==> config.mk <==
export PLATFORM = asap7
export DESIGN_NAME = panda_lsu
export DESIGN_NICKNAME = d
export VERILOG_FILES = /design/src/rtl/panda_lsu.sv
export SDC_FILE = /design/constraint.sdc
export NUM_CORES = 1
export LEC_CHECK = 0
export ABC_CLOCK_PERIOD_IN_PS = 290
export BUFFER_PORTS_ARGS = -buffer_cell BUFx4_ASAP7_75t_R
export CORE_ASPECT_RATIO = 0.7
export CORE_UTILIZATION = 30
export CORNER = TC
export DETAILED_ROUTE_END_ITERATION = 7
export HOLD_SLACK_MARGIN = 2.0
export SLEW_MARGIN = 40
export SYNTH_ARGS = -nofsm -noshare
export SYNTH_HDL_FRONTEND = slang
export SYNTH_SLANG_ARGS = --single-unit
==> constraint.sdc <==
# times in ps, capacitances in fF
create_clock -name clk_i -period 290 [get_ports clk_i]
set_input_delay 14.5 -clock clk_i [delete_from_list [all_inputs] [get_ports clk_i]]
set_output_delay 14.5 -clock clk_i [all_outputs]
set_load 2 [all_outputs]
==> src/rtl/panda_lsu.sv <==
`default_nettype none
// ============================================================================
// Module     : panda_lsu
// Description: Load/store unit for the Panda RV32I execute stage. Issues one
//              access at a time on a req/gnt/rvalid data port, builds byte
//              enables and lane-replicated store data, and returns
//              sign/zero-extended load data. busy_o stalls the pipeline.
// Revision   : 1.0 - initial release
// ============================================================================
module panda_lsu #(
    parameter int ADDR_WIDTH  = 32,
    parameter bit ALIGN_CHECK = 1'b1
) (
    input  logic                  clk_i,
    input  logic                  rst_i,
    input  logic                  req_i,
    input  logic                  we_i,
    input  logic [1:0]            width_i,
    input  logic                  unsigned_i,
    input  logic [ADDR_WIDTH-1:0] addr_i,
    input  logic [31:0]           wdata_i,
    output logic [31:0]           rdata_o,
    output logic                  valid_o,
    output logic                  busy_o,
    output logic                  err_misaligned_o,
    output logic                  data_req_o,
    input  logic                  data_gnt_i,
    input  logic                  data_rvalid_i,
    output logic                  data_we_o,
    output logic [3:0]            data_be_o,
    output logic [ADDR_WIDTH-1:0] data_addr_o,
    output logic [31:0]           data_wdata_o,
    input  logic [31:0]           data_rdata_i
);

    // lsu_width_e encoding; 2'b11 falls into the WORD branches via default
    localparam logic [1:0] WIDTH_BYTE = 2'b00;
    localparam logic [1:0] WIDTH_HALF = 2'b01;

    typedef enum logic [1:0] {
        S_IDLE        = 2'd0,
        S_WAIT_GNT    = 2'd1,
        S_WAIT_RVALID = 2'd2
    } state_e;

    state_e                  state_q;
    logic [ADDR_WIDTH-1:0]   addr_q;
    logic [3:0]              be_q;
    logic                    we_q;
    logic [31:0]             wdata_q;
    logic [1:0]              width_q;
    logic                    unsigned_q;
    logic [1:0]              off_q;

    logic [1:0]              off_d;
    logic [3:0]              be_d;
    logic [31:0]             wdata_d;
    logic [ADDR_WIDTH-1:0]   addr_d;
    logic                    misaligned;
    logic                    accept;
    logic                    complete;
    logic [31:0]             load_shifted;
    logic [31:0]             load_ext;

    assign off_d  = addr_i[1:0];
    assign addr_d = {addr_i[ADDR_WIDTH-1:2], 2'b00};

    // Request decode: byte enables, replicated store data, alignment check
    always_comb begin
        be_d       = 4'b1111;
        wdata_d    = wdata_i;
        misaligned = 1'b0;
        case (width_i)
            WIDTH_BYTE: begin
                be_d    = 4'b0001 << off_d;
                wdata_d = {4{wdata_i[7:0]}};
            end
            WIDTH_HALF: begin
                be_d       = 4'b0011 << off_d;
                wdata_d    = {2{wdata_i[15:0]}};
                misaligned = off_d[0];
            end
            default: begin
                be_d       = 4'b1111;
                wdata_d    = wdata_i;
                misaligned = |off_d;
            end
        endcase
        if (!ALIGN_CHECK) begin
            misaligned = 1'b0;
        end
    end

    // Outputs are gated by rst_i so a reset cycle shows reset values immediately
    assign accept   = !rst_i && (state_q == S_IDLE) && req_i && !misaligned;
    assign complete = !rst_i && (state_q == S_WAIT_RVALID) && data_rvalid_i;

    // Access FSM plus the request registers that hold the bus stable until grant
    always_ff @(posedge clk_i) begin
        if (rst_i) begin
            state_q    <= S_IDLE;
            addr_q     <= '0;
            be_q       <= 4'b0000;
            we_q       <= 1'b0;
            wdata_q    <= '0;
            width_q    <= 2'b00;
            unsigned_q <= 1'b0;
            off_q      <= 2'b00;
        end else begin
            case (state_q)
                S_IDLE: begin
                    if (accept) begin
                        addr_q     <= addr_d;
                        be_q       <= be_d;
                        we_q       <= we_i;
                        wdata_q    <= wdata_d;
                        width_q    <= width_i;
                        unsigned_q <= unsigned_i;
                        off_q      <= off_d;
                        state_q    <= S_WAIT_GNT;
                    end
                end
                S_WAIT_GNT: begin
                    if (data_gnt_i) begin
                        state_q <= S_WAIT_RVALID;
                    end
                end
                S_WAIT_RVALID: begin
                    if (data_rvalid_i) begin
                        state_q <= S_IDLE;
                    end
                end
                default: state_q <= S_IDLE;
            endcase
        end
    end

    // Load alignment and extension from the captured offset/width/sign mode
    always_comb begin
        load_shifted = data_rdata_i >> {off_q, 3'b000};
        case (width_q)
            WIDTH_BYTE: load_ext = unsigned_q ? {24'h000000, load_shifted[7:0]}
                                              : {{24{load_shifted[7]}}, load_shifted[7:0]};
            WIDTH_HALF: load_ext = unsigned_q ? {16'h0000, load_shifted[15:0]}
                                              : {{16{load_shifted[15]}}, load_shifted[15:0]};
            default:    load_ext = load_shifted;
        endcase
    end

    assign valid_o          = complete;
    assign rdata_o          = (complete && !we_q) ? load_ext : 32'h0000_0000;
    assign err_misaligned_o = !rst_i && (state_q == S_IDLE) && req_i && misaligned;
    assign data_req_o       = !rst_i && (state_q == S_WAIT_GNT);
    assign busy_o           = accept
                              || (!rst_i && (state_q == S_WAIT_GNT))
                              || (!rst_i && (state_q == S_WAIT_RVALID) && !data_rvalid_i);
    assign data_we_o        = we_q;
    assign data_be_o        = be_q;
    assign data_addr_o      = addr_q;
    assign data_wdata_o     = wdata_q;

endmodule
`default_nettype wire

After elaboration in Yosys (flattened, before gate mapping)
Index checks and enable logic that the tools add are counted.

Eq/ne operators: 7. Shift operators: 3. Multiplexer cells: 11. Reduce and logical (&&, ||, !) cells: 21.

Operators by type and width (count): 32-bit case mux with 2 select lines (2); 32-bit 2-to-1 mux (3); 32-bit by 5-bit right shift with 32-bit output (1); 1-bit logical AND (9); 4-bit case mux with 2 select lines (1); 2-bit by 1-bit == test with 1-bit output, second input constant (3); 2-bit zero test (3); 2-bit 2-to-1 mux (3); 2-bit != test, second input constant (3); 2-bit case mux with 3 select lines (1); 1-bit zero test (4); 1-bit by 2-bit left shift with 4-bit output, first input constant (1); 2-bit by 2-bit left shift with 4-bit output, first input constant (1); 3-bit AND reduction (1); 2-bit == test, second input constant (1); 1-bit logical OR (2); 1-bit case mux with 2 select lines (1); 2-bit AND reduction (1); 2-bit OR reduction (1).

Bits in registers: 74. Output and inout port bits: 105. Logic and storage cells: 50.

Longest topological paths before layout
Gate-level depths: netlist (run 1).

Depth after elaboration: 6. Depth in mapped cells: 8. Depth with buffers taken out: 5.

Worst setup path before layout (run 1)
OpenSTA, ideal clock, no wires.

Kind: register -> output. From: register off_q[1]. To: output rdata_o[21]. Arrival time: 252.2 ps. Slack: 23.3 ps. Stages on the path, launching flop included: 9. Path through: DFFHQNx1 BUFx6f AND2x4 AO21x1 OA211x2 BUFx6f OR2x6 BUFx12f OA21x2.

Cells in the longest elaborated chain, start to end: 4. Elaborated cells on any way between the ends: 5. Classes of those cells: shift: 1; mux: 4.

Ends and longest elaborated chain: from (decl) (RTL line 53) `logic [1:0] off_q;`; from (signal assigned) (RTL line 108) `off_q <= 2'b00;`; from (signal assigned) (RTL line 119) `off_q <= off_d;`; 32-bit by 5-bit right shift with 32-bit output (*) (RTL line 140) `load_shifted = data_rdata_i >> {off_q, 3'b000};`; 32-bit 2-to-1 mux (on tied branches) (RTL line 144, 142); 32-bit case mux with 2 select lines (*) (RTL line 141) `case (width_q)`; 32-bit 2-to-1 mux (*) (RTL line 151) `assign rdata_o = (complete && !we_q) ? load_ext : 32'h0000_0000;`; to (decl) (RTL line 22) `output logic [31:0] rdata_o,`.

Every way passes the cells marked *; elsewhere a longest branch is shown, timed or not.

Worst setup path after layout (run 1)
From: register off_q[1]. To: output rdata_o[13].

Same word-level chain as after synthesis.

==> impl_metrics.env, run 1 <==
export IMPL_die_area_um2=271
export IMPL_powerDensity_nw_per_um2=9110
export IMPL_io_pin_count=210
export IMPL_rsz0062_at_grt="yes"
export IMPL_cts_sink_count=74
export IMPL_grt_max_degree=46
export IMPL_synthArstFlopShare_pct=0
export IMPL_p_clk_share_pct=31.0
export IMPL_syn_inst=542
export IMPL_num_rows=44
export IMPL_drv_slew=0
export IMPL_grt_pass1_wl_um=3010
export IMPL_synth_common_cells="123 x AO21x1, 80 x OA211x2, 79 x INVx1, 74 x DFFHQNx1, 60 x AND2x2"
export IMPL_synth_main_ff_cell="DFFHQNx1"
export IMPL_p_int_mw=0.647
export IMPL_swShare_pct=26.6
export IMPL_synthTopCellsByArea="DFFHQNx1 34%, AO21x1 17%, OA211x2 15%, AND2x2 8.4%, INVx1 5.5%"
export IMPL_cp_required_ps=276
export IMPL_routedWlPerCell_um=2.22
export IMPL_place_gp_congestion=0.585
export IMPL_finalClockSkew_ps=3.29
export IMPL_leakagePower_nw=111
export IMPL_synthToLayoutAreaGrowth_pct=54.7
export IMPL_hold_viol_final=0
export IMPL_yosysSeqAreaShare_pct=34.5
export IMPL_worst_slew_pin_slew_ps=129
export IMPL_drive_gt1_share_pct=61.8
export IMPL_cp_start_kind="register"
export IMPL_fin_ws_ps=-50.5
export IMPL_hp_class="input port to register"
export IMPL_core_area_um2=205
export IMPL_critPathCaptureType="primary output"
export IMPL_start_util_pct=30.6
export IMPL_combPwrFrac_pct=31.2
export IMPL_htree_levels=3
export IMPL_synth_cell_area_um2=62.6
export IMPL_max_stage_delay_ps=79
export IMPL_sequentialPowerShare_pct=37.8
export IMPL_clk_latency_ps=63
export IMPL_first_iter_violations=195
export IMPL_via_count=6311
export IMPL_cts_buffers=9
export IMPL_period_share_pct=117
export IMPL_setup_violations=31
export IMPL_cp_max_fo=8
export IMPL_drc_errors=0
export IMPL_synth_distinct_cells=25
export IMPL_cts_root_buffer="BUFx4"
export IMPL_avgSynthCellArea_um2=0.115
export IMPL_die_h_um=14.1
export IMPL_synth_most_common_cell="AO21x1"
export IMPL_port_buffers=207
export IMPL_violations="setup timing"
export IMPL_clkTransAtPathRegs_ps=25
export IMPL_synth_area_leader_cell="DFFHQNx1"
export IMPL_post_route_util_pct=47.3
export IMPL_cts_tree="done"
export IMPL_drt_vias_per_instance=6.90
export IMPL_post_place_cells=802
export IMPL_fin_nets=927
export IMPL_critPathKind="register to primary output"
export IMPL_totalPowerFinal_mw=0.883
export IMPL_fillers=966
export IMPL_wl_um=2030
export IMPL_crit_slowest_cell="DFFHQNx2"
export IMPL_grt_pass1_vias=5765
export IMPL_critical_path_buf_inv_count=2
export IMPL_dp_slack_ps=15.5
export IMPL_crit_family="compound AO/OA/AOI/OAI gates"
export IMPL_yosys_warnings=1
export IMPL_synth_seq_cells=74
export IMPL_switching_power_mw=0.235
export IMPL_netlist_area_leader_share_pct=34.5
export IMPL_grt_use_total_pct=8.76
export IMPL_max_slew_margin_pct=59.6
export IMPL_fin_cells=915
export IMPL_clock_fmax_mhz=2940
export IMPL_cp_arrival_ps=326
export IMPL_outcome="finished with violations"
export IMPL_crit_top_cell="BUFx6f"
export IMPL_max_cap_violations=0
export IMPL_ir_drop_uv=2620
export IMPL_r2r_setup_slack_ps=40
export IMPL_first_pass_iters=4
export IMPL_overflow=0
export IMPL_antennaDiodeCount=0
export IMPL_min_period_ps=340
export IMPL_hpwl_um=1450
export IMPL_cts_buffer_depth=2
export IMPL_ant_nets=0
export IMPL_die_w_um=19.3
export IMPL_crit_chain="AND2x4, AO211x2, OA211x2, BUFx6f, AO21x1, AND2x2, BUFx6f"
## tightest hold or removal path, stage by stage
cell and delay [ps]:
BUFx2 15, BUFx4 24, OA211x2 30
## per-stage QoR
step           hold WS [ps]  cell area, um^2  setup TNS, ps
6_report               5.10             96.8          -1256
5_1_grt                2.05             96.8          -1542
4_1_cts                2.13             93.9          -1281
3_5_place_dp           38.3             84.1              0
3_3_place_gp           38.0             84.1              0
2_1_floorplan          9.21             62.6              0
## worst paths after layout
kind	to	startpoint	cells past startpoint
hold reg to reg	data_be_o[2]$_SDFFE_PP0P_	data_be_o[2]$_SDFFE_PP0P_	2
hold / removal	data_addr_o[28]$_SDFFE_PP0P_	addr_i[28]	3
setup reg to reg	data_addr_o[25]$_SDFFE_PP0P_	state_q[1]$_SDFFE_PP0P_	6
setup / recovery	rdata_o[13]	off_q[1]$_SDFFE_PP0P_	7
## cell type report
cell class	count	area [um^2]	area share [%]
Timing Repair Buffer	316	32.2	33.2
Inverter	79	3.50	3.61
Clock buffer	13	2.20	2.27
Tie cell	2	0.0875	0.0903
Clock inverter	3	0.248	0.256
Sequential cell	74	21.6	22.3
Multi-Input combinational cell	340	34.4	35.6
Tap cell	88	2.57	2.65
## kinds of logic (layout without fill, tap and decap cells)
logic type	Yosys count	after routing	share of synthesized area (%)
other	1	2	0.0699
flip-flops	74	74	34.5
AO/OA/AOI/OAI	240	240	39.4
AND/OR/NAND/NOR	97	100	14.0
buffers and inverters	130	411	12.1
## metal layers
metal  GRT usage [%]  wire, um  up-vias
M6                 0         0        0
M5              2.61       111        0
M4              4.18       253      141
M3              15.7       872      475
M1                 -         -     2431
M2              20.5       797     3264
M7                 0         0        -
## what timing repair did
item,CTS,global route
gates resized for setup,82,6
hold endpoints to repair,47,27
pin swaps,27,13
endpoints found under the setup margin,34,34
hold buffers,49,27
cloned,5,2
setup buffers,11,3
## sequential cells by signal, summed over array words and instances (netlist names)
signal        count
data_addr_o      30
data_be_o         4
data_wdata_o     32
data_we_o         1
off_q             2
state_q           2
unsigned_q        1
width_q           2
## placed cells by master (no fill, tap or decap), drive strengths merged, types with 9 or more instances in the layout
cell / netlist / layout
AND3: 12 / 12
INV: 79 / 82
OR2: 9 / 10
AO21: 123 / 123
AO221: 9 / 9
OA21: 17 / 17
OA211: 80 / 80
BUF: 51 / 329
DFFHQN: 74 / 74
AND2: 61 / 63
## power by group through the flow
stage          clock network [mW]  registers [mW]  logic [mW]
5_1_grt                     0.285           0.334       0.288
3_5_place_dp                    0           0.345       0.241
2_1_floorplan                   0           0.345       0.158
4_1_cts                     0.277           0.333       0.265
3_3_place_gp                    0           0.345       0.240
6_report                    0.274           0.333       0.276
Note: power is estimated with default switching activity, not from simulation.
==> run 2: changes to the inputs <==
--- a/config.mk
+++ b/config.mk
@@ -5,7 +5,7 @@
 export SDC_FILE = /design/constraint.sdc
 export NUM_CORES = 1
 export LEC_CHECK = 0
-export ABC_CLOCK_PERIOD_IN_PS = 290
+export ABC_CLOCK_PERIOD_IN_PS = 367
 export BUFFER_PORTS_ARGS = -buffer_cell BUFx4_ASAP7_75t_R
 export CORE_ASPECT_RATIO = 0.7
 export CORE_UTILIZATION = 30
==> constraint.sdc (replaced) <==
# times in ps, capacitances in fF
create_clock -name clk_i -period 367 [get_ports clk_i]
set_input_delay 18.35 -clock clk_i [delete_from_list [all_inputs] [get_ports clk_i]]
set_output_delay 18.35 -clock clk_i [all_outputs]
set_load 2 [all_outputs]
==> run 2 against run 1 <==
The flow now finishes without violations. Register-to-register slack better by 82 ps. Sequential power fell by 21%. Non-clock buffer count is 48 lower. Critical path depth did not move. Sequential share of layout area up 1.9 points. Power shrank 27%. Combinational power is 28% lower. Wire length down 6.1%.
==> impl_metrics.env, run 2 (synthesis results as in run 1) <==
export IMPL_outcome="completed"
export IMPL_die_area_um2=271
export IMPL_largest_register_ffs=32
export IMPL_clk_latency_ps=64
export IMPL_drt_vias_per_instance=6.91
export IMPL_r2r_setup_slack_ps=122
export IMPL_cp_required_ps=349
export IMPL_die_w_um=19.3
export IMPL_hpwl_um=1420
export IMPL_cts_buffers=9
export IMPL_max_cap_violations=0
export IMPL_cp_max_fo=33
export IMPL_period_share_pct=97.0
export IMPL_min_period_ps=356
export IMPL_grt_max_degree=73
export IMPL_clkTransAtPathRegs_ps=26
export IMPL_grt_use_total_pct=8.38
export IMPL_die_h_um=14.1
export IMPL_hold_viol_final=0
export IMPL_worst_slew_pin_slew_ps=159
export IMPL_grt_pass1_vias=5752
export IMPL_via_count=5969
export IMPL_clock_fmax_mhz=2810
export IMPL_overflow=0
export IMPL_port_buffers=207
export IMPL_synthToLayoutAreaGrowth_pct=42.3
export IMPL_hp_class="input port to register"
export IMPL_rsz0062_at_grt="no"
export IMPL_cp_arrival_ps=338
export IMPL_antennaDiodeCount=0
export IMPL_cts_sink_count=74
export IMPL_cts_root_buffer="BUFx4"
export IMPL_leakagePower_nw=95.7
export IMPL_finalClockSkew_ps=3.02
export IMPL_setup_tns_ps=0
export IMPL_drive_gt1_share_pct=58.6
export IMPL_layout_common_cells="216 x BUFx4, 123 x AO21x1, 80 x OA211x2, 77 x INVx1, 74 x DFFHQNx1"
export IMPL_drv_slew=0
export IMPL_place_gp_congestion=0.570
export IMPL_core_area_um2=205
export IMPL_ant_nets=0
export IMPL_powerDensity_nw_per_um2=7200
export IMPL_ir_drop_uv=1890
export IMPL_critPathKind="register to primary output"
export IMPL_first_pass_iters=4
export IMPL_htree_levels=3
export IMPL_first_iter_violations=199
export IMPL_setup_violations=0
export IMPL_routedWlPerCell_um=2.21
export IMPL_fin_nets=876
export IMPL_place_area_um2=83.2
export IMPL_drc_errors=0
export IMPL_wl_um=1910
export IMPL_grt_pass1_wl_um=2900
export IMPL_final_common_cell="BUFx4"
export IMPL_cts_tree="done"
export IMPL_critPathCaptureType="primary output"
export IMPL_num_rows=44
export IMPL_final_area_um2=89.1
export IMPL_cp_start_kind="register"
export IMPL_io_pin_count=210
export IMPL_start_util_pct=30.6
export IMPL_cts_buffer_depth=2
export IMPL_max_slew_margin_pct=50.2
==> run 2: cell count changes in the layout (fill, tap and decap cells not counted), sizes merged <==
cell,change
BUF,-50
AND2,-2
INV,+2
OR2,-1
==> run 2: worst paths after layout <==
check,from,end,cells after the start
setup / recovery,off_q[0]$_SDFFE_PP0P_,rdata_o[10],7
hold / removal,addr_i[19],data_addr_o[19]$_SDFFE_PP0P_,3
setup reg to reg,state_q[1]$_SDFFE_PP0P_,data_addr_o[21]$_SDFFE_PP0P_,4
hold reg to reg,data_be_o[2]$_SDFFE_PP0P_,data_be_o[2]$_SDFFE_PP0P_,2
==> run 2: timing repair <==
action,CTS,global route
hold buffers,48,1
endpoints found under the hold margin,46,1
resized for setup,2,2
pin swaps,1,0
setup endpoints to repair,16,24
setup buffers,4,0
==> run 2: worst max-delay path: stages (launching register included) <==
cell and delay [ps]:
DFFHQNx1 62, BUFx4f 40, AO211x2 32, OA211x2 41, BUFx3 24, AO21x1 22
AND2x2 19, BUFx4 27
==> run 2: routing by layer <==
layer / GRT usage (%) / vias up / wire length, um
M1: - / 2326 / -
M2: 18.9 / 3091 / 741
M3: 14.9 / 427 / 813
M4: 4.22 / 125 / 233
M5: 3.23 / 0 / 120
M6: 0 / 0 / 0
M7: 0 / - / 0
==> run 2: cell type report <==
cell class / count / area [um^2]
clock buffers: 11 / 1.56
clock inverters: 5 / 0.394
fillers: 1031 / 116
inverters: 79 / 3.48
multi-input cells: 337 / 33.4
flip-flops and latches: 74 / 21.6
well taps: 88 / 2.57
tie cells: 2 / 0.0875
repair buffers: 268 / 26.0
==> run 2: stage by stage <==
step | std cells | util, % | hold slack, ps | setup slack, ps | power, mW
final | 864 | 43.5 | 6.81 | 11.0 | 0.641
after CTS | 864 | 43.5 | 3.32 | 2.15 | 0.643
after global routing | 864 | 43.5 | 2.71 | 0.226 | 0.660
after floorplan | 543 | - | 13.1 | 96.4 | 0.397
after detailed placement | 796 | 40.6 | 42.2 | 59.1 | 0.459
after global placement | 796 | 40.6 | 41.8 | 64.1 | 0.458
==> run 2: report_power, final <==
part | switching, mW | total [mW] | internal [mW]
Clock | 0.0916 | 0.180 | 0.0886
Sequential | 0.00509 | 0.263 | 0.258
Combinational | 0.0834 | 0.198 | 0.114
==> run 3: changes to the inputs <==
--- a/config.mk
+++ b/config.mk
@@ -12,6 +12,7 @@
 export CORNER = TC
 export DETAILED_ROUTE_END_ITERATION = 7
 export HOLD_SLACK_MARGIN = 2.0
+export MAX_ROUTING_LAYER = M5
 export SLEW_MARGIN = 40
 export SYNTH_ARGS = -nofsm -noshare
 export SYNTH_HDL_FRONTEND = slang
==> run 3 against run 2 <==
Die area stayed put. Count of clock-buffer cells in the layout increased by 1. Register-to-register slack about the same. Global-route usage grew 2.4 points. Combinational power hardly changed. Via count is 2.6% lower. Clock skew fell by 0.16 ps. Sequential cell count unchanged. Critical endpoint is now rdata_o[9]. Largest power group unchanged.
==> impl_metrics.env, run 3 (synthesis results as in run 1) <==
export IMPL_cts_root_buffer="BUFx4"
export IMPL_port_buffers=207
export IMPL_place_gp_congestion=0.623
export IMPL_critPathKind="register to primary output"
export IMPL_min_period_ps=352
export IMPL_max_slew_margin_pct=52.1
export IMPL_multi_input_area_um2=33.4
export IMPL_die_area_um2=271
export IMPL_drc_errors=0
export IMPL_worst_slew_pin_slew_ps=153
export IMPL_finalClockSkew_ps=2.86
export IMPL_ant_nets=0
export IMPL_outcome="completed"
export IMPL_core_area_um2=205
export IMPL_drv_slew=0
export IMPL_r2r_start="state_q[1]$_SDFFE_PP0P_"
export IMPL_setup_violations=0
export IMPL_cp_start_kind="register"
export IMPL_crit_start="off_q[1]$_SDFFE_PP0P_"
export IMPL_final_common_cell="BUFx4"
export IMPL_hpwl_um=1400
export IMPL_die_w_um=19.3
export IMPL_grt_pass1_wl_um=2820
export IMPL_clkTransAtPathRegs_ps=26
export IMPL_reg2regPathDepth=4
export IMPL_crit_end="rdata_o[9]"
export IMPL_via_count=5814
export IMPL_layout_common_cells="216 x BUFx4, 123 x AO21x1, 80 x OA211x2, 77 x INVx1, 74 x DFFHQNx1"
export IMPL_ir_drop_uv=2130
export IMPL_io_pin_count=210
export IMPL_htree_levels=3
export IMPL_wl_um=1880
export IMPL_cts_buffers=9
export IMPL_drt_vias_per_instance=6.74
export IMPL_cp_required_ps=349
export IMPL_cts_tree="done"
export IMPL_seq_area_um2=21.6
export IMPL_hold_viol_final=0
export IMPL_r2r_setup_slack_ps=121
export IMPL_grt_pass1_vias=5555
export IMPL_max_cap_violations=0
export IMPL_clk_latency_ps=62
export IMPL_hp_class="input port to register"
export IMPL_cp_arrival_ps=333
export IMPL_cts_buffer_depth=2
export IMPL_post_route_util_pct=43.5
export IMPL_fin_nets=875
export IMPL_period_share_pct=95.8
export IMPL_start_util_pct=30.6
export IMPL_largest_register_ffs=32
export IMPL_cts_sink_count=74
export IMPL_rsz0062_at_grt="no"
export IMPL_num_rows=44
export IMPL_overflow=0
export IMPL_synthToLayoutAreaGrowth_pct=42.3
export IMPL_leakagePower_nw=95.7
export IMPL_critPathCaptureType="primary output"
export IMPL_first_pass_iters=3
export IMPL_clock_fmax_mhz=2840
export IMPL_powerDensity_nw_per_um2=7170
export IMPL_grt_use_total_pct=10.7
export IMPL_antennaDiodeCount=0
export IMPL_rr_endpoint="data_wdata_o[4]$_SDFFE_PP0P_"
export IMPL_setup_tns_ps=0
export IMPL_routedWlPerCell_um=2.18
export IMPL_drive_gt1_share_pct=58.6
export IMPL_cp_max_fo=16
export IMPL_first_iter_violations=186
export IMPL_die_h_um=14.1
export IMPL_grt_max_degree=73
export IMPL_fillers=1016
## run 3: cell types whose count changed in the layout (fill, tap and decap cells not counted), sizes merged
cell | previous run | this run
INV | 84 | 83
## run 3: report_power, final
part	switching, mW	total (mW)	internal, mW
clock network	0.0913	0.178	0.0869
logic	0.0836	0.198	0.114
registers	0.00482	0.263	0.258
## run 3: routing by layer
layer / part of all wire (%) / wire length (um) / GRT usage [%] / vias to the layer above
M1: - / - / - / 2324
M2: 40 / 760 / 19.1 / 2947
M3: 42 / 788 / 14.5 / 411
M4: 11 / 207 / 3.86 / 132
M5: 6.7 / 126 / 3.24 / 0
M6: 0 / 0 / - / 0
M7: 0 / 0 / - / -
## run 3: how the worst min path moves through the flow
stage / start / to / slack (ps) / cells past startpoint
after floorplan: rst_i / state_q[0]$_SDFFE_PP0P_ / 13 / 1
after global routing: addr_i[13] / data_addr_o[13]$_SDFFE_PP0P_ / 2 / 3
after global placement: rst_i / state_q[0]$_SDFFE_PP0P_ / 42 / 2
after detailed placement: rst_i / state_q[0]$_SDFFE_PP0P_ / 43 / 2
after CTS: addr_i[19] / data_addr_o[19]$_SDFFE_PP0P_ / 5 / 3
final: addr_i[14] / data_addr_o[14]$_SDFFE_PP0P_ / 7 / 3
## run 3: timing repair
| item | CTS | global route |
|---|---|---|
| resized for setup | 0 | 5 |
| hold endpoints to repair | 46 | 0 |
| setup buffers | 1 | 1 |
| setup endpoints to repair | 16 | 16 |
| hold buffers | 49 | 0 |
## run 3: area by class of cell
cell class,count,area share [%]
Clock buffer,12,1.78
Clock inverter,4,0.409
Inverter,79,3.91
Multi-Input combinational cell,337,37.5
Sequential cell,74,24.2
Tap cell,88,2.88
Tie cell,2,0.0982
Timing Repair Buffer,267,29.2
## run 3: worst max-delay path: stages, from the launching register on
cell      delay [ps]
DFFHQNx1          60
BUFx4f            31
AND2x4            24
AO21x1            24
OA211x2           38
BUFx6f            23
AO21x1            23
AND2x2            20
BUFx4             27
## run 3: metrics by stage
step	power (mW)	worst slack, ps	hold WS (ps)	std cells	instance area, um^2
finish	0.639	15.4	7.42	863	89.0
global route	0.657	3.29	2.13	863	89.0
CTS	0.640	0.103	4.98	862	88.8
detailed placement	0.459	60.4	42.6	796	83.2
global placement	0.458	64.0	41.9	796	83.2
floorplan	0.397	96.4	13.1	543	62.6
